<file path="config.mk">
export PLATFORM = asap7
export DESIGN_NAME = fp_normalize_round_flat
export DESIGN_NICKNAME = d
export VERILOG_FILES = /design/src/rtl/fp_normalize_round_pkg.sv /design/src/rtl/fp_normalize_round_if.sv /design/src/rtl/fp_round_rne.sv /design/src/rtl/fp_normalize_round.sv /design/src/flat_wrapper.sv
export SDC_FILE = /design/constraint.sdc
export NUM_CORES = 1
export LEC_CHECK = 0
export ABC_AREA = 1
export ABC_CLOCK_PERIOD_IN_PS = 290
export BUFFER_PORTS_ARGS = -buffer_cell BUFx3_ASAP7_75t_R
export CAP_MARGIN = 20
export CORE_ASPECT_RATIO = 0.8
export CORE_UTILIZATION = 59
export CORNER = BC
export DETAILED_ROUTE_END_ITERATION = 16
export GPL_ROUTABILITY_DRIVEN = 0
export PLACE_DENSITY = 0.79
export SLEW_MARGIN = 20
export SYNTH_ARGS = -nofsm -noshare
export SYNTH_HDL_FRONTEND = slang
export SYNTH_SLANG_ARGS = --single-unit
</file>
<file path="constraint.sdc">
# times in ps, capacitances in fF
create_clock -name clk -period 290 [get_ports clk]
set_input_delay 14.5 -clock clk [delete_from_list [all_inputs] [get_ports clk]]
set_output_delay 14.5 -clock clk [all_outputs]
set_load 2 [all_outputs]
</file>
<file path="src/rtl/fp_normalize_round_pkg.sv">
// Shared types and constants for the FP adder post-ALU normalize/round stage.
package fp_pkg;

  localparam int         GRS_WIDTH = 3;
  localparam logic [7:0] EXP_MAX   = 8'hFF;
  localparam int         EXP_BIAS  = 127;

  typedef struct packed {
    logic        sign;
    logic [7:0]  exponent;
    logic [22:0] fraction;
  } fp32_t;

  typedef enum logic [1:0] {
    IDLE,
    NORM,
    ROUND,
    DONE
  } normState_t;

endpackage

</file>
<file path="src/rtl/fp_normalize_round_if.sv">
// Handshake bundle between the ALU (producer), this stage, and the consumer.
// master = ALU/consumer side, slave = the normalize/round stage.
interface fp_normalize_round_if #(
  parameter int EXP_WIDTH  = 8,
  parameter int FRAC_WIDTH = 23
);
  import fp_pkg::*;

  // ALU -> stage
  logic                          inValid;
  logic                          inReady;
  logic                          inSign;
  logic [EXP_WIDTH-1:0]          inExponent;
  logic                          inCarry;
  logic [FRAC_WIDTH:0]           inMantissa;
  logic [GRS_WIDTH-1:0]          inGRS;

  // stage -> consumer
  logic                          outValid;
  logic                          outReady;
  logic [EXP_WIDTH+FRAC_WIDTH:0] result;
  logic                          overflow;
  logic                          underflow;

  modport master (
    output inValid, inSign, inExponent, inCarry, inMantissa, inGRS, outReady,
    input  inReady, outValid, result, overflow, underflow
  );

  modport slave (
    input  inValid, inSign, inExponent, inCarry, inMantissa, inGRS, outReady,
    output inReady, outValid, result, overflow, underflow
  );

endinterface

</file>
<file path="src/rtl/fp_round_rne.sv">
// Round-to-nearest-even of a normalized working mantissa W[26:0]
// ({hidden, fraction, G, R, S}). Returns the rounded mantissa with the
// hidden bit, already renormalized when rounding carried out of the top.
module fp_round_rne
  import fp_pkg::*;
#(
  parameter int FRAC_WIDTH = 23
) (
  input  logic [FRAC_WIDTH+GRS_WIDTH:0] w_i,
  output logic [FRAC_WIDTH:0]           mant_o,
  output logic                          carry_o
);

  localparam int SUM_WIDTH = FRAC_WIDTH + 2;

  logic                 lsb, guard, rnd, sticky, round_up;
  logic [SUM_WIDTH-1:0] sum;

  // Round up only above the halfway point, or exactly halfway with an odd LSB.
  always_comb begin
    // NOTE: every always_comb output gets an unconditional assignment so no latch is inferred.
    lsb      = w_i[GRS_WIDTH];
    guard    = w_i[2];
    rnd      = w_i[1];
    sticky   = w_i[0];
    round_up = guard & (lsb | rnd | sticky);
    sum      = {1'b0, w_i[FRAC_WIDTH+GRS_WIDTH:GRS_WIDTH]} + SUM_WIDTH'(round_up);
    carry_o  = sum[SUM_WIDTH-1];
    // A carry out means the mantissa became exactly 10.000..., so shifting right loses nothing.
    mant_o   = carry_o ? sum[SUM_WIDTH-1:1] : sum[FRAC_WIDTH:0];
  end

endmodule

</file>
<file path="src/rtl/fp_normalize_round.sv">
// FP adder post-ALU stage: iterative one-bit-per-cycle normalization,
// RNE rounding and IEEE-754 packing, behind valid/ready handshakes.
module fp_normalize_round
  import fp_pkg::*;
#(
  parameter int EXP_WIDTH  = 8,
  parameter int FRAC_WIDTH = 23
) (
  input  logic                 clk,
  input  logic                 reset,
  fp_normalize_round_if.slave  bus
);

  localparam int W_WIDTH = FRAC_WIDTH + GRS_WIDTH + 2;  // carry + mantissa + GRS
  localparam int E_WIDTH = EXP_WIDTH + 2;               // headroom for +1 and underflow checks
  localparam int R_WIDTH = EXP_WIDTH + FRAC_WIDTH + 1;

  localparam logic [E_WIDTH-1:0] E_ONE = E_WIDTH'(1);
  localparam logic [E_WIDTH-1:0] E_SAT = {2'b00, {EXP_WIDTH{1'b1}}};

  normState_t           state_q;
  logic                 sign_q;
  logic [W_WIDTH-1:0]   w_q;
  logic [E_WIDTH-1:0]   e_q;
  logic                 in_ready_q;
  logic                 out_valid_q;
  logic [R_WIDTH-1:0]   result_q;
  logic                 overflow_q;
  logic                 underflow_q;

  logic [FRAC_WIDTH:0]  m_rnd;
  logic                 m_carry;
  logic [E_WIDTH-1:0]   e_rnd;
  logic                 unused_hidden;

  fp_round_rne #(.FRAC_WIDTH(FRAC_WIDTH)) u_round (
    .w_i     (w_q[W_WIDTH-2:0]),
    .mant_o  (m_rnd),
    .carry_o (m_carry)
  );

  // Exponent after a possible rounding carry; the hidden bit itself is implicit in the packed result.
  assign e_rnd         = e_q + E_WIDTH'(m_carry);
  assign unused_hidden = m_rnd[FRAC_WIDTH];

  // Control FSM with registered handshake outputs and datapath registers.
  always_ff @(posedge clk) begin
    // NOTE: sequential state uses non-blocking assignments so all registers update from pre-edge values.
    if (reset) begin
      state_q     <= IDLE;
      sign_q      <= 1'b0;
      w_q         <= '0;
      e_q         <= '0;
      in_ready_q  <= 1'b1;
      out_valid_q <= 1'b0;
      result_q    <= '0;
      overflow_q  <= 1'b0;
      underflow_q <= 1'b0;
    end else begin
      unique case (state_q)
        IDLE: begin
          if (bus.inValid && in_ready_q) begin
            w_q         <= {bus.inCarry, bus.inMantissa, bus.inGRS};
            e_q         <= E_WIDTH'(bus.inExponent);
            sign_q      <= bus.inSign;
            overflow_q  <= 1'b0;
            underflow_q <= 1'b0;
            in_ready_q  <= 1'b0;
            state_q     <= NORM;
          end
        end

        NORM: begin
          if (w_q == '0) begin
            // Exact cancellation always yields +0.
            result_q    <= '0;
            out_valid_q <= 1'b1;
            state_q     <= DONE;
          end else if (w_q[W_WIDTH-1]) begin
            // Carry out: one right shift, folding the dropped bit into sticky.
            w_q     <= {1'b0, w_q[W_WIDTH-1:2], w_q[1] | w_q[0]};
            e_q     <= e_q + E_ONE;
            state_q <= ROUND;
          end else if (!w_q[W_WIDTH-2] && e_q == E_ONE) begin
            result_q    <= {sign_q, {(R_WIDTH-1){1'b0}}};
            underflow_q <= 1'b1;
            out_valid_q <= 1'b1;
            state_q     <= DONE;
          end else if (!w_q[W_WIDTH-2]) begin
            w_q <= w_q << 1;
            e_q <= e_q - E_ONE;
          end else begin
            state_q <= ROUND;
          end
        end

        ROUND: begin
          if (e_rnd >= E_SAT) begin
            result_q   <= {sign_q, {EXP_WIDTH{1'b1}}, {FRAC_WIDTH{1'b0}}};
            overflow_q <= 1'b1;
          end else begin
            result_q <= {sign_q, e_rnd[EXP_WIDTH-1:0], m_rnd[FRAC_WIDTH-1:0]};
          end
          out_valid_q <= 1'b1;
          state_q     <= DONE;
        end

        DONE: begin
          if (bus.outReady) begin
            out_valid_q <= 1'b0;
            in_ready_q  <= 1'b1;
            state_q     <= IDLE;
          end
        end
      endcase
    end
  end

  assign bus.inReady   = in_ready_q;
  assign bus.outValid  = out_valid_q;
  assign bus.result    = result_q;
  assign bus.overflow  = overflow_q;
  assign bus.underflow = underflow_q;

endmodule

</file>
<file path="src/flat_wrapper.sv">
// flat-port wrapper written by rule: the top's interface ports become plain ports
module fp_normalize_round_flat import fp_pkg::*;
#(
  parameter int EXP_WIDTH  = 8,
  parameter int FRAC_WIDTH = 23
)
  (clk, reset, bus_inValid, bus_inSign, bus_inExponent, bus_inCarry, bus_inMantissa, bus_inGRS, bus_outReady, bus_inReady, bus_outValid, bus_result, bus_overflow, bus_underflow);
  fp_normalize_round_if #(.EXP_WIDTH(EXP_WIDTH), .FRAC_WIDTH(FRAC_WIDTH)) bus_i ();
  input  logic clk;
  input  logic reset;
  input wire logic [$bits(bus_i.inValid)-1:0] bus_inValid;
  input wire logic [$bits(bus_i.inSign)-1:0] bus_inSign;
  input wire logic [$bits(bus_i.inExponent)-1:0] bus_inExponent;
  input wire logic [$bits(bus_i.inCarry)-1:0] bus_inCarry;
  input wire logic [$bits(bus_i.inMantissa)-1:0] bus_inMantissa;
  input wire logic [$bits(bus_i.inGRS)-1:0] bus_inGRS;
  input wire logic [$bits(bus_i.outReady)-1:0] bus_outReady;
  output wire logic [$bits(bus_i.inReady)-1:0] bus_inReady;
  output wire logic [$bits(bus_i.outValid)-1:0] bus_outValid;
  output wire logic [$bits(bus_i.result)-1:0] bus_result;
  output wire logic [$bits(bus_i.overflow)-1:0] bus_overflow;
  output wire logic [$bits(bus_i.underflow)-1:0] bus_underflow;
  assign bus_i.inValid = bus_inValid;
  assign bus_i.inSign = bus_inSign;
  assign bus_i.inExponent = bus_inExponent;
  assign bus_i.inCarry = bus_inCarry;
  assign bus_i.inMantissa = bus_inMantissa;
  assign bus_i.inGRS = bus_inGRS;
  assign bus_i.outReady = bus_outReady;
  assign bus_inReady = bus_i.inReady;
  assign bus_outValid = bus_i.outValid;
  assign bus_result = bus_i.result;
  assign bus_overflow = bus_i.overflow;
  assign bus_underflow = bus_i.underflow;
  fp_normalize_round #(.EXP_WIDTH(EXP_WIDTH), .FRAC_WIDTH(FRAC_WIDTH)) u_core (.clk(clk), .reset(reset), .bus(bus_i));
endmodule
</file>
==> flow_metrics.tcl, run 1 <==
set metrics [dict create \
    power.density_mw_per_mm2 20990 \
    fin_cells 837 \
    drt_iter0_markers 99 \
    clkSinkCount 77 \
    firstDrtPassIters 3 \
    drt-wirelength-per-cell_um 1.956 \
    yosys-top-cells-area "DFFHQNx1 (28%), AOI21x1 (13%), AOI221x1 (6.7%)" \
    area_growth_pct 17.23 \
    ys_types 32 \
    dpl_cell_area_um2 87.16 \
    p_total_mw 1.953 \
    ys_seq_elements 77 \
    ant_nets 0 \
    clk_latency_ps 49 \
    grt_pass1_wl_um 2664 \
    cts.clk_slew.worst_paths_ps 20 \
    drive_gt1_share_pct 34.82 \
    cts_buffer_depth 2 \
    drv_cap 0 \
    critPathMaxFanout 28 \
    dr_total_vias 6003 \
    die_h_um 12.37 \
    setup.worst_path.start_class "register" \
    slew_headroom_pct 48.35 \
    status "complete, no violations" \
    skew_ps 3.735 \
    ir_drop_uv 7072 \
    antennaDiodeCount 0 \
    syn_area_per_cell_um2 0.1234 \
    hpwl_um 1216 \
    die_w_um 14.97 \
    setup_viol 0 \
    die_area_um2 185.2 \
    fill_cells 650 \
    hold_class "in2reg" \
    portBuffers 76 \
    worstPathRequired_ps 330 \
    start_util_pct 59.93 \
    yosysSeqAreaShare_pct 28.29 \
    nets 797 \
    syn_nets 684 \
    core.rowCount 38 \
    grt_pass1_vias 5536 \
    viasPerCell 7.172 \
    synth_top_cell_by_area "DFFHQNx1" \
    synth_top_area_share_pct 28.29 \
    routed_wl_um 1637 \
    grt_max_degree 55 \
    p_leak_nw 57.51 \
    clock.fmax_mhz 3566 \
    worst-slew-pin-transition_ps 165.3 \
    slew_violations 0 \
    cts_tree "built" \
    fin_crit_sh_pct 96.70 \
    syn_area_um2 79.36 \
    critPathArrivalTime_ps 321 \
    remaining_drc_errors 0 \
    synth_cells 643 \
    dp_cells 775 \
    ys_warn_count 1 \
    period_minus_slack_ps 280.4 \
    endpoint_kind "register" \
    coreArea_um2 132.4 \
    clockRootBuffer "BUFx4" \
    overflow 0 \
    utilization_pct 70.26 \
    tns_ps 0 \
    cts_buffers 9 \
    fin_area_um2 93.04 \
    rsz0062_at_grt "no" \
    hold_viol 0 \
    grt_usage_pct 11.07 \
    criticalPathCategory "reg2reg" \
    ioPinCount 77 \
    cts_max_level 3 \
]
==> where the power goes <==
part | internal (mW) | total (mW) | switching [mW]
combinational | 0.413 | 0.970 | 0.557
sequential | 0.536 | 0.621 | 0.0846
clock | 0.210 | 0.362 | 0.152
total | 1.16 | 1.95 | 0.794
==> final cells by class <==
cell class | count | area [um2] | area share, %
inverter | 92 | 4.024 | 4.325
clock buffer | 14 | 2.260 | 2.429
tap | 76 | 2.216 | 2.382
clock inverter | 2 | 0.1750 | 0.1881
sequential | 77 | 22.48 | 24.17
timing repair buffer | 142 | 12.10 | 13.01
multi-input combinational | 434 | 49.78 | 53.50
==> worst paths after layout <==
check                         from                    end  slack, ps  depth (start not counted)
max              u_core.state_q[1]         u_core.w_q[15]         10                          8
min              bus_inExponent[3]          u_core.e_q[3]          1                          5
min reg2reg  u_core.bus.result[31]  u_core.bus.result[31]         41                          1
max reg2reg      u_core.state_q[1]         u_core.w_q[15]         10                          8
==> synth_stat cells <==
cell type	instances
AND2x2	20
AND2x4	1
AND3x1	40
AND4x1	9
AND5x1	1
AO21x1	17
AO221x1	1
AO22x1	1
AOI211x1	1
AOI21x1	91
AOI221x1	26
AOI22x1	3
BUFx2	30
BUFx3	8
BUFx4	1
BUFx4f	1
DFFHQNx1	77
INVx1	92
NAND2x1	57
NAND2x2	2
NAND3x1	25
NAND3x2	1
NOR2x1	39
NOR2x2	3
NOR3x1	3
OA211x2	1
OA21x2	47
OAI21x1	13
OR2x2	4
OR3x1	1
OR4x1	1
XOR2x2	26
==> worst max-delay path, stage by stage, from the launching register on <==
cell and delay (ps):
DFFHQNx1 53, INVx1 17, NOR2x1 32, BUFx6f 32, INVx1 15, BUFx3 29, AOI221x1 27, AOI21x1 12
OA21x2 19
==> per-stage QoR <==
step	hold slack, ps	worst slack (ps)
finish	1.322	9.560
floorplan	20.07	20.05
global route	0.06131	0.4861
detailed placement	31.31	14.95
CTS	0.4476	9.365
global placement	31.02	20.46
==> cells by family after synthesis <==
logic type	after synthesis	share of synthesized area, %
flip-flops	77	28.29
XOR/XNOR	26	5.254
AO/OA/AOI/OAI	201	31.16
AND/OR/NAND/NOR	207	26.31
buffers and inverters	132	8.984
==> registers in the layout, summed over array words and instances, names as in the netlist <==
name / cells
u_core.sign_q: 1
u_core.bus.underflow: 1
u_core.bus.inReady: 1
u_core.bus.result: 32
u_core.bus.overflow: 1
u_core.w_q: 28
u_core.state_q: 2
u_core.e_q: 10
u_core.bus.outValid: 1
==> cells in the final DEF, fill, tap and decap left out, types with 2 or more instances in the layout <==
cell,instances
OAI21x1,13
AO21x1,17
DFFHQNx1,75
AOI221x1,26
BUFx24,2
NAND2x1,57
AOI22x1,3
BUFx3,92
NOR3x1,3
BUFx2,44
AOI21x1,91
BUFx6f,5
NOR2x2,3
XOR2x2,26
AND3x1,40
AND2x2,20
DFFHQNx2,2
BUFx4f,3
AND4x1,9
BUFx4,9
OA21x2,47
INVx1,92
NAND3x1,25
NOR2x1,39
OR2x2,4
NAND2x2,2
==> layer usage <==
layer | GRT usage [%] | vias to the layer above | wire [um]
M4 | 3.943 | 55 | 185
M7 | 0 | - | 0
M3 | 20.61 | 383 | 741
M2 | 26.67 | 3186 | 655
M6 | 0 | 0 | 0
M5 | 2.977 | 0 | 55
M1 | - | 2379 | -
==> repair_timing <==
item | 4_1_cts | 5_1_grt
hold endpoints to repair | 50 | 2
endpoints found under the setup margin | 0 | 18
gates resized for setup | 0 | 3
setup buffers | 0 | 2
hold buffers | 42 | 2
Note: power is estimated with default switching activity, not from simulation.
==> run 2, diff against run 1 <==
- CORE_UTILIZATION: 59 -> 30
- PLACE_DENSITY: 0.79 -> 0.46
==> run 2 against run 1 <==
Compared with the run above:
- via count decreased by 1.3%
- largest power group unchanged
- register-to-register slack improved by 2 ps
- sequential power decreased by 1%
- utilization decreased by 34 points
- clock power increased by 1%
==> flow_metrics.tcl, run 2 (synthesized netlist as in run 1, its figures left out) <==
set metrics [dict create \
    r2r_setup_slack_ps 12 \
    clockRootBuffer "BUFx4" \
    hold_buffers 45 \
    utilization_pct 36.35 \
    intPower_mw 1.170 \
    antennaDiodeCount 0 \
    worstPathRequired_ps 325 \
    dpl_cell_area_um2 88.70 \
    p_switching_uw 788.1 \
    slew_violations 0 \
    die_h_um 16.55 \
    postCtsSetupRepairBufs 0 \
    nets 803 \
    crit_end "u_core.bus.result[7]" \
    firstDrtPassIters 4 \
    viasPerCell 6.795 \
    ioPinCount 77 \
    pre_cts_slack_ps 16.36 \
    seq_power_share_pct 31.4 \
    r2r_cells 12 \
    routed-wl-m3_um 784 \
    cts_tree "built" \
    finalWorstSetupSlack_ps 11.57 \
    portBuffers 76 \
    core.rowCount 53 \
    ant_nets 0 \
    die_area_um2 334.0 \
    clk_latency_ps 49 \
    remaining_drc_errors 0 \
    dp_cells 812 \
    ir_drop_uv 4812 \
    fill_cells 1295 \
    critPathArrivalTime_ps 314 \
    clock.fmax_mhz 3592 \
    die_w_um 20.18 \
    grt_usage_pct 6.825 \
    cts_buffers 9 \
    post_cts_resized 0 \
    largest_reg_flops 32 \
    tns_ps 0 \
    overflow 0 \
    routed_wl_um 1847 \
    drt-wirelength-per-cell_um 2.118 \
    period_minus_slack_ps 278.4 \
    fin_cells 872 \
    grt_max_degree 38 \
    power.density_mw_per_mm2 20740 \
    comb_power_share_pct 49.9 \
    final_cell_mix "BUFx3 (97), INVx1 (92), AOI21x1 (91)" \
    clkSinkCount 77 \
    dr_total_vias 5925 \
    clockPowerShare_pct 18.7 \
    crit_path_start "u_core.w_q[12]" \
    coreArea_um2 259.6 \
    cts_max_level 3 \
    wl_m2_um 883 \
    ff_latch_area_um2 22.45 \
    p_total_mw 1.958 \
    worst-slew-pin-transition_ps 94.53 \
    multi_input_area_um2 49.78 \
    slew_headroom_pct 70.46 \
    hold_viol 0 \
    worstReg2RegStart "u_core.w_q[12]" \
    area_growth_pct 18.94 \
    p_leak_nw 58.17 \
    start_util_pct 30.56 \
    critPathMaxFanout 17 \
    hold_class "in2reg" \
    drt_iter0_markers 76 \
    criticalPathCategory "reg2reg" \
    drv_cap 0 \
    drive_gt1_share_pct 34.99 \
    status "complete, no violations" \
    grt_pass1_vias 5569 \
    final_common_cell "BUFx3" \
    route.m4.wl_um 128 \
    endpoint_kind "register" \
    hpwl_um 1435 \
    timing.hold.ws_ps 2.833 \
    setup_viol 0 \
    setup.worst_path.start_class "register" \
    r2r_end "u_core.bus.result[7]" \
    cts_buffer_depth 2 \
    rsz0062_at_grt "no" \
    top_layer "M5" \
    fin_crit_sh_pct 96.01 \
    fin_area_um2 94.39 \
    switching_share_pct 40.25 \
    cts.clk_slew.worst_paths_ps 20 \
    skew_ps 3.549 \
    grt_pass1_wl_um 2903 \
]
==> run 2: cell types whose count changed in the layout (fill, tap and decap cells not counted), sizes merged <==
cell / before / now
INV: 94 / 92
BUF: 156 / 163
==> run 2: area by class of cell <==
class,count,area share (%)
inverters,92,4.263
well taps,106,3.275
clock buffers,15,2.549
repair buffers,148,13.39
flip-flops and latches,77,23.79
multi-input cells,434,52.73
==> run 2: how the worst min path moves through the flow <==
| stage | start | to | cells after the start |
|---|---|---|---|
| after floorplan | bus_inSign | u_core.sign_q | 1 |
| after global placement | bus_inSign | u_core.sign_q | 2 |
| after detailed placement | bus_inSign | u_core.sign_q | 2 |
| after CTS | bus_inMantissa[8] | u_core.w_q[11] | 5 |
| after global routing | bus_inMantissa[3] | u_core.w_q[6] | 5 |
| final | bus_inMantissa[8] | u_core.w_q[11] | 5 |
==> run 2: worst max-delay path, stage by stage (launching register included) <==
cell,delay (ps)
DFFHQNx1,53
NOR2x1,13
NAND2x1,15
NOR2x1,17
NAND2x2,16
NOR2x2,19
AND2x2,25
XOR2x2,27
NOR2x1,9
AOI21x1,15
BUFx6f,26
NAND3x1,12
AOI21x1,11
==> run 2: metal layers <==
metal | global-route usage, % | vias to the layer above
M1 | - | 2390
M2 | 18.12 | 3224
M3 | 11.79 | 263
M4 | 1.721 | 48
M5 | 1.872 | 0
M6 | 0 | 0
M7 | 0 | -
==> run 2: power groups by stage <==
stage	Sequential, mW	Clock, mW	Combinational, mW
after floorplan	0.625	0	0.816
after global placement	0.632	0	0.963
after detailed placement	0.632	0	0.964
after CTS	0.615	0.375	0.980
after global routing	0.620	0.385	1.03
final	0.615	0.367	0.976
==> run 3, diff against run 2 <==
- BUFFER_PORTS_ARGS: -buffer_cell BUFx3_ASAP7_75t_R -> -buffer_cell BUFx2_ASAP7_75t_R
==> run 3 against run 2 <==
Compared with the run above:
- final cell count is 0.80% lower
- sequential share of layout area grew 0.55 points
- fmax down 1.1%
- clock skew down 0.35 ps
==> flow_metrics.tcl, run 3 (synthesized netlist as in run 1, its figures left out) <==
set metrics [dict create \
    crit_buf_inv 1 \
    critPathMaxFanout 23 \
    r2r_setup_slack_ps 8 \
    grt_max_degree 38 \
    ioPinCount 77 \
    die_area_um2 334.0 \
    clockRootBuffer "BUFx4" \
    status "complete, no violations" \
    cts.clk_slew.worst_paths_ps 19 \
    period_minus_slack_ps 281.6 \
    setup.worst_path.start_class "register" \
    hold_viol 0 \
    critPathArrivalTime_ps 318 \
    path_common_cell "NOR2x1" \
    cp_top_family "simple AND/OR/NAND/NOR gates" \
    cts_buffers 9 \
    pre_cts_slack_ps 15.13 \
    grt_pass1_vias 5580 \
    dr_total_vias 5825 \
    finalWorstSetupSlack_ps 8.424 \
    drt_iter0_markers 75 \
    overflow 0 \
    die_w_um 20.18 \
    portBuffers 76 \
    firstDrtPassIters 4 \
    criticalPathCategory "reg2reg" \
    clock.fmax_mhz 3551 \
    final_common_cell "BUFx2" \
    clkSinkCount 77 \
    core.rowCount 53 \
    coreArea_um2 259.6 \
    power.density_mw_per_mm2 20640 \
    hold_class "in2reg" \
    drt-wirelength-per-cell_um 2.125 \
    skew_ps 3.196 \
    cts_tree "built" \
    viasPerCell 6.734 \
    start_util_pct 30.56 \
    hpwl_um 1430 \
    remaining_drc_errors 0 \
    cts_max_level 3 \
    ant_nets 0 \
    worst_path_largest_cell_delay_ps 52 \
    nets 796 \
    fin_crit_sh_pct 97.10 \
    largest_reg_flops 32 \
    die_h_um 16.55 \
    area_growth_pct 16.35 \
    grt_usage_pct 6.884 \
    clk_latency_ps 49 \
    slew_headroom_pct 71.34 \
    final_cell_mix "BUFx2 (116), INVx1 (92), AOI21x1 (91)" \
    routed_wl_um 1838 \
    slew_violations 0 \
    drv_cap 0 \
    grt_pass1_wl_um 2941 \
    ir_drop_uv 5346 \
    rsz0062_at_grt "no" \
    cp_cell_sequence "NOR2x1 > NAND2x1 > NOR2x1 > NAND2x2 > NOR2x2 > AND2x2 > XOR2x2 > NOR2x1 > AOI21x1 > BUFx6f > NAND3x1 > AOI21x1" \
    cts_buffer_depth 2 \
    tns_ps 0 \
    slowest_stage "DFFHQNx2" \
    antennaDiodeCount 0 \
    endpoint_kind "register" \
    drive_gt1_share_pct 34.52 \
    worst-slew-pin-transition_ps 91.72 \
    setup_viol 0 \
    worstPathRequired_ps 326 \
    p_leak_nw 55.01 \
]
run 3: cell count changes in the layout (fill, tap and decap cells not counted):
cell / change
BUFx12: -2
INVx5: +2
DFFHQNx2: +1
DFFHQNx1: -1
BUFx3: -76
BUFx6f: -2
BUFx2: +71
INVx3: +1
BUFx4f: -1
run 3: metal layers:
| metal | vias to the layer above | GRT usage [%] | routed length (um) |
|---|---|---|---|
| M1 | 2376 | - | - |
| M2 | 3167 | 18.21 | 906 |
| M3 | 228 | 11.93 | 779 |
| M4 | 54 | 1.942 | 101 |
| M5 | 0 | 1.691 | 50 |
| M6 | 0 | 0 | 0 |
| M7 | - | 0 | 0 |
run 3: cell type report:
type	instances	area (um2)
tap	106	3.091
clock buffer	12	1.823
multi-input combinational	434	49.78
inverter	92	4.024
timing repair buffer	141	10.88
sequential	77	22.47
clock inverter	3	0.2770
fill	1316	167.3
run 3: power by group:
part | leakage [nW] | switching, mW | internal [mW] | total, mW
Combinational | 40.7 | 0.561 | 0.400 | 0.960
Clock | 1.81 | 0.157 | 0.174 | 0.331
Sequential | 12.6 | 0.0796 | 0.535 | 0.615
Total | 55.0 | 0.798 | 1.11 | 1.91
run 3: path summary, 6_finish.rpt:
| path | start | endpoint | cells past startpoint |
|---|---|---|---|
| max | u_core.w_q[14] | u_core.bus.result[9] | 12 |
| min reg2reg | u_core.bus.result[31] | u_core.bus.result[31] | 1 |
| min | bus_inMantissa[13] | u_core.w_q[16] | 5 |
| max reg2reg | u_core.w_q[14] | u_core.bus.result[9] | 12 |
run 3: repair_timing:
action / CTS / global route
setup endpoints to repair: 0 / 3
gates resized for setup: 0 / 1
hold buffers: 39 / 1
hold endpoints to repair: 52 / 1
setup buffers: 0 / 0
run 3: worst reg2reg max path, stage by stage (launching register included):
cell      delay (ps)
DFFHQNx2          52
NOR2x1            12
NAND2x1           15
NOR2x1            18
NAND2x2           17
NOR2x2            20
AND2x2            25
XOR2x2            26
NOR2x1            10
AOI21x1           12
BUFx6f            24
NAND3x1           26
AOI21x1           11
run 3: stage by stage:
stage	power, mW	cell area [um2]	std cells	hold WS, ps	util [%]
6_report	1.906	92.34	865	2.709	35.56
5_1_grt	1.977	92.34	865	0.04140	35.56
4_1_cts	1.916	92.25	864	0.8372	35.53
3_5_place_dp	1.583	87.31	810	32.69	33.63
3_3_place_gp	1.582	87.31	810	32.51	33.63
2_1_floorplan	1.441	79.36	643	20.07	-
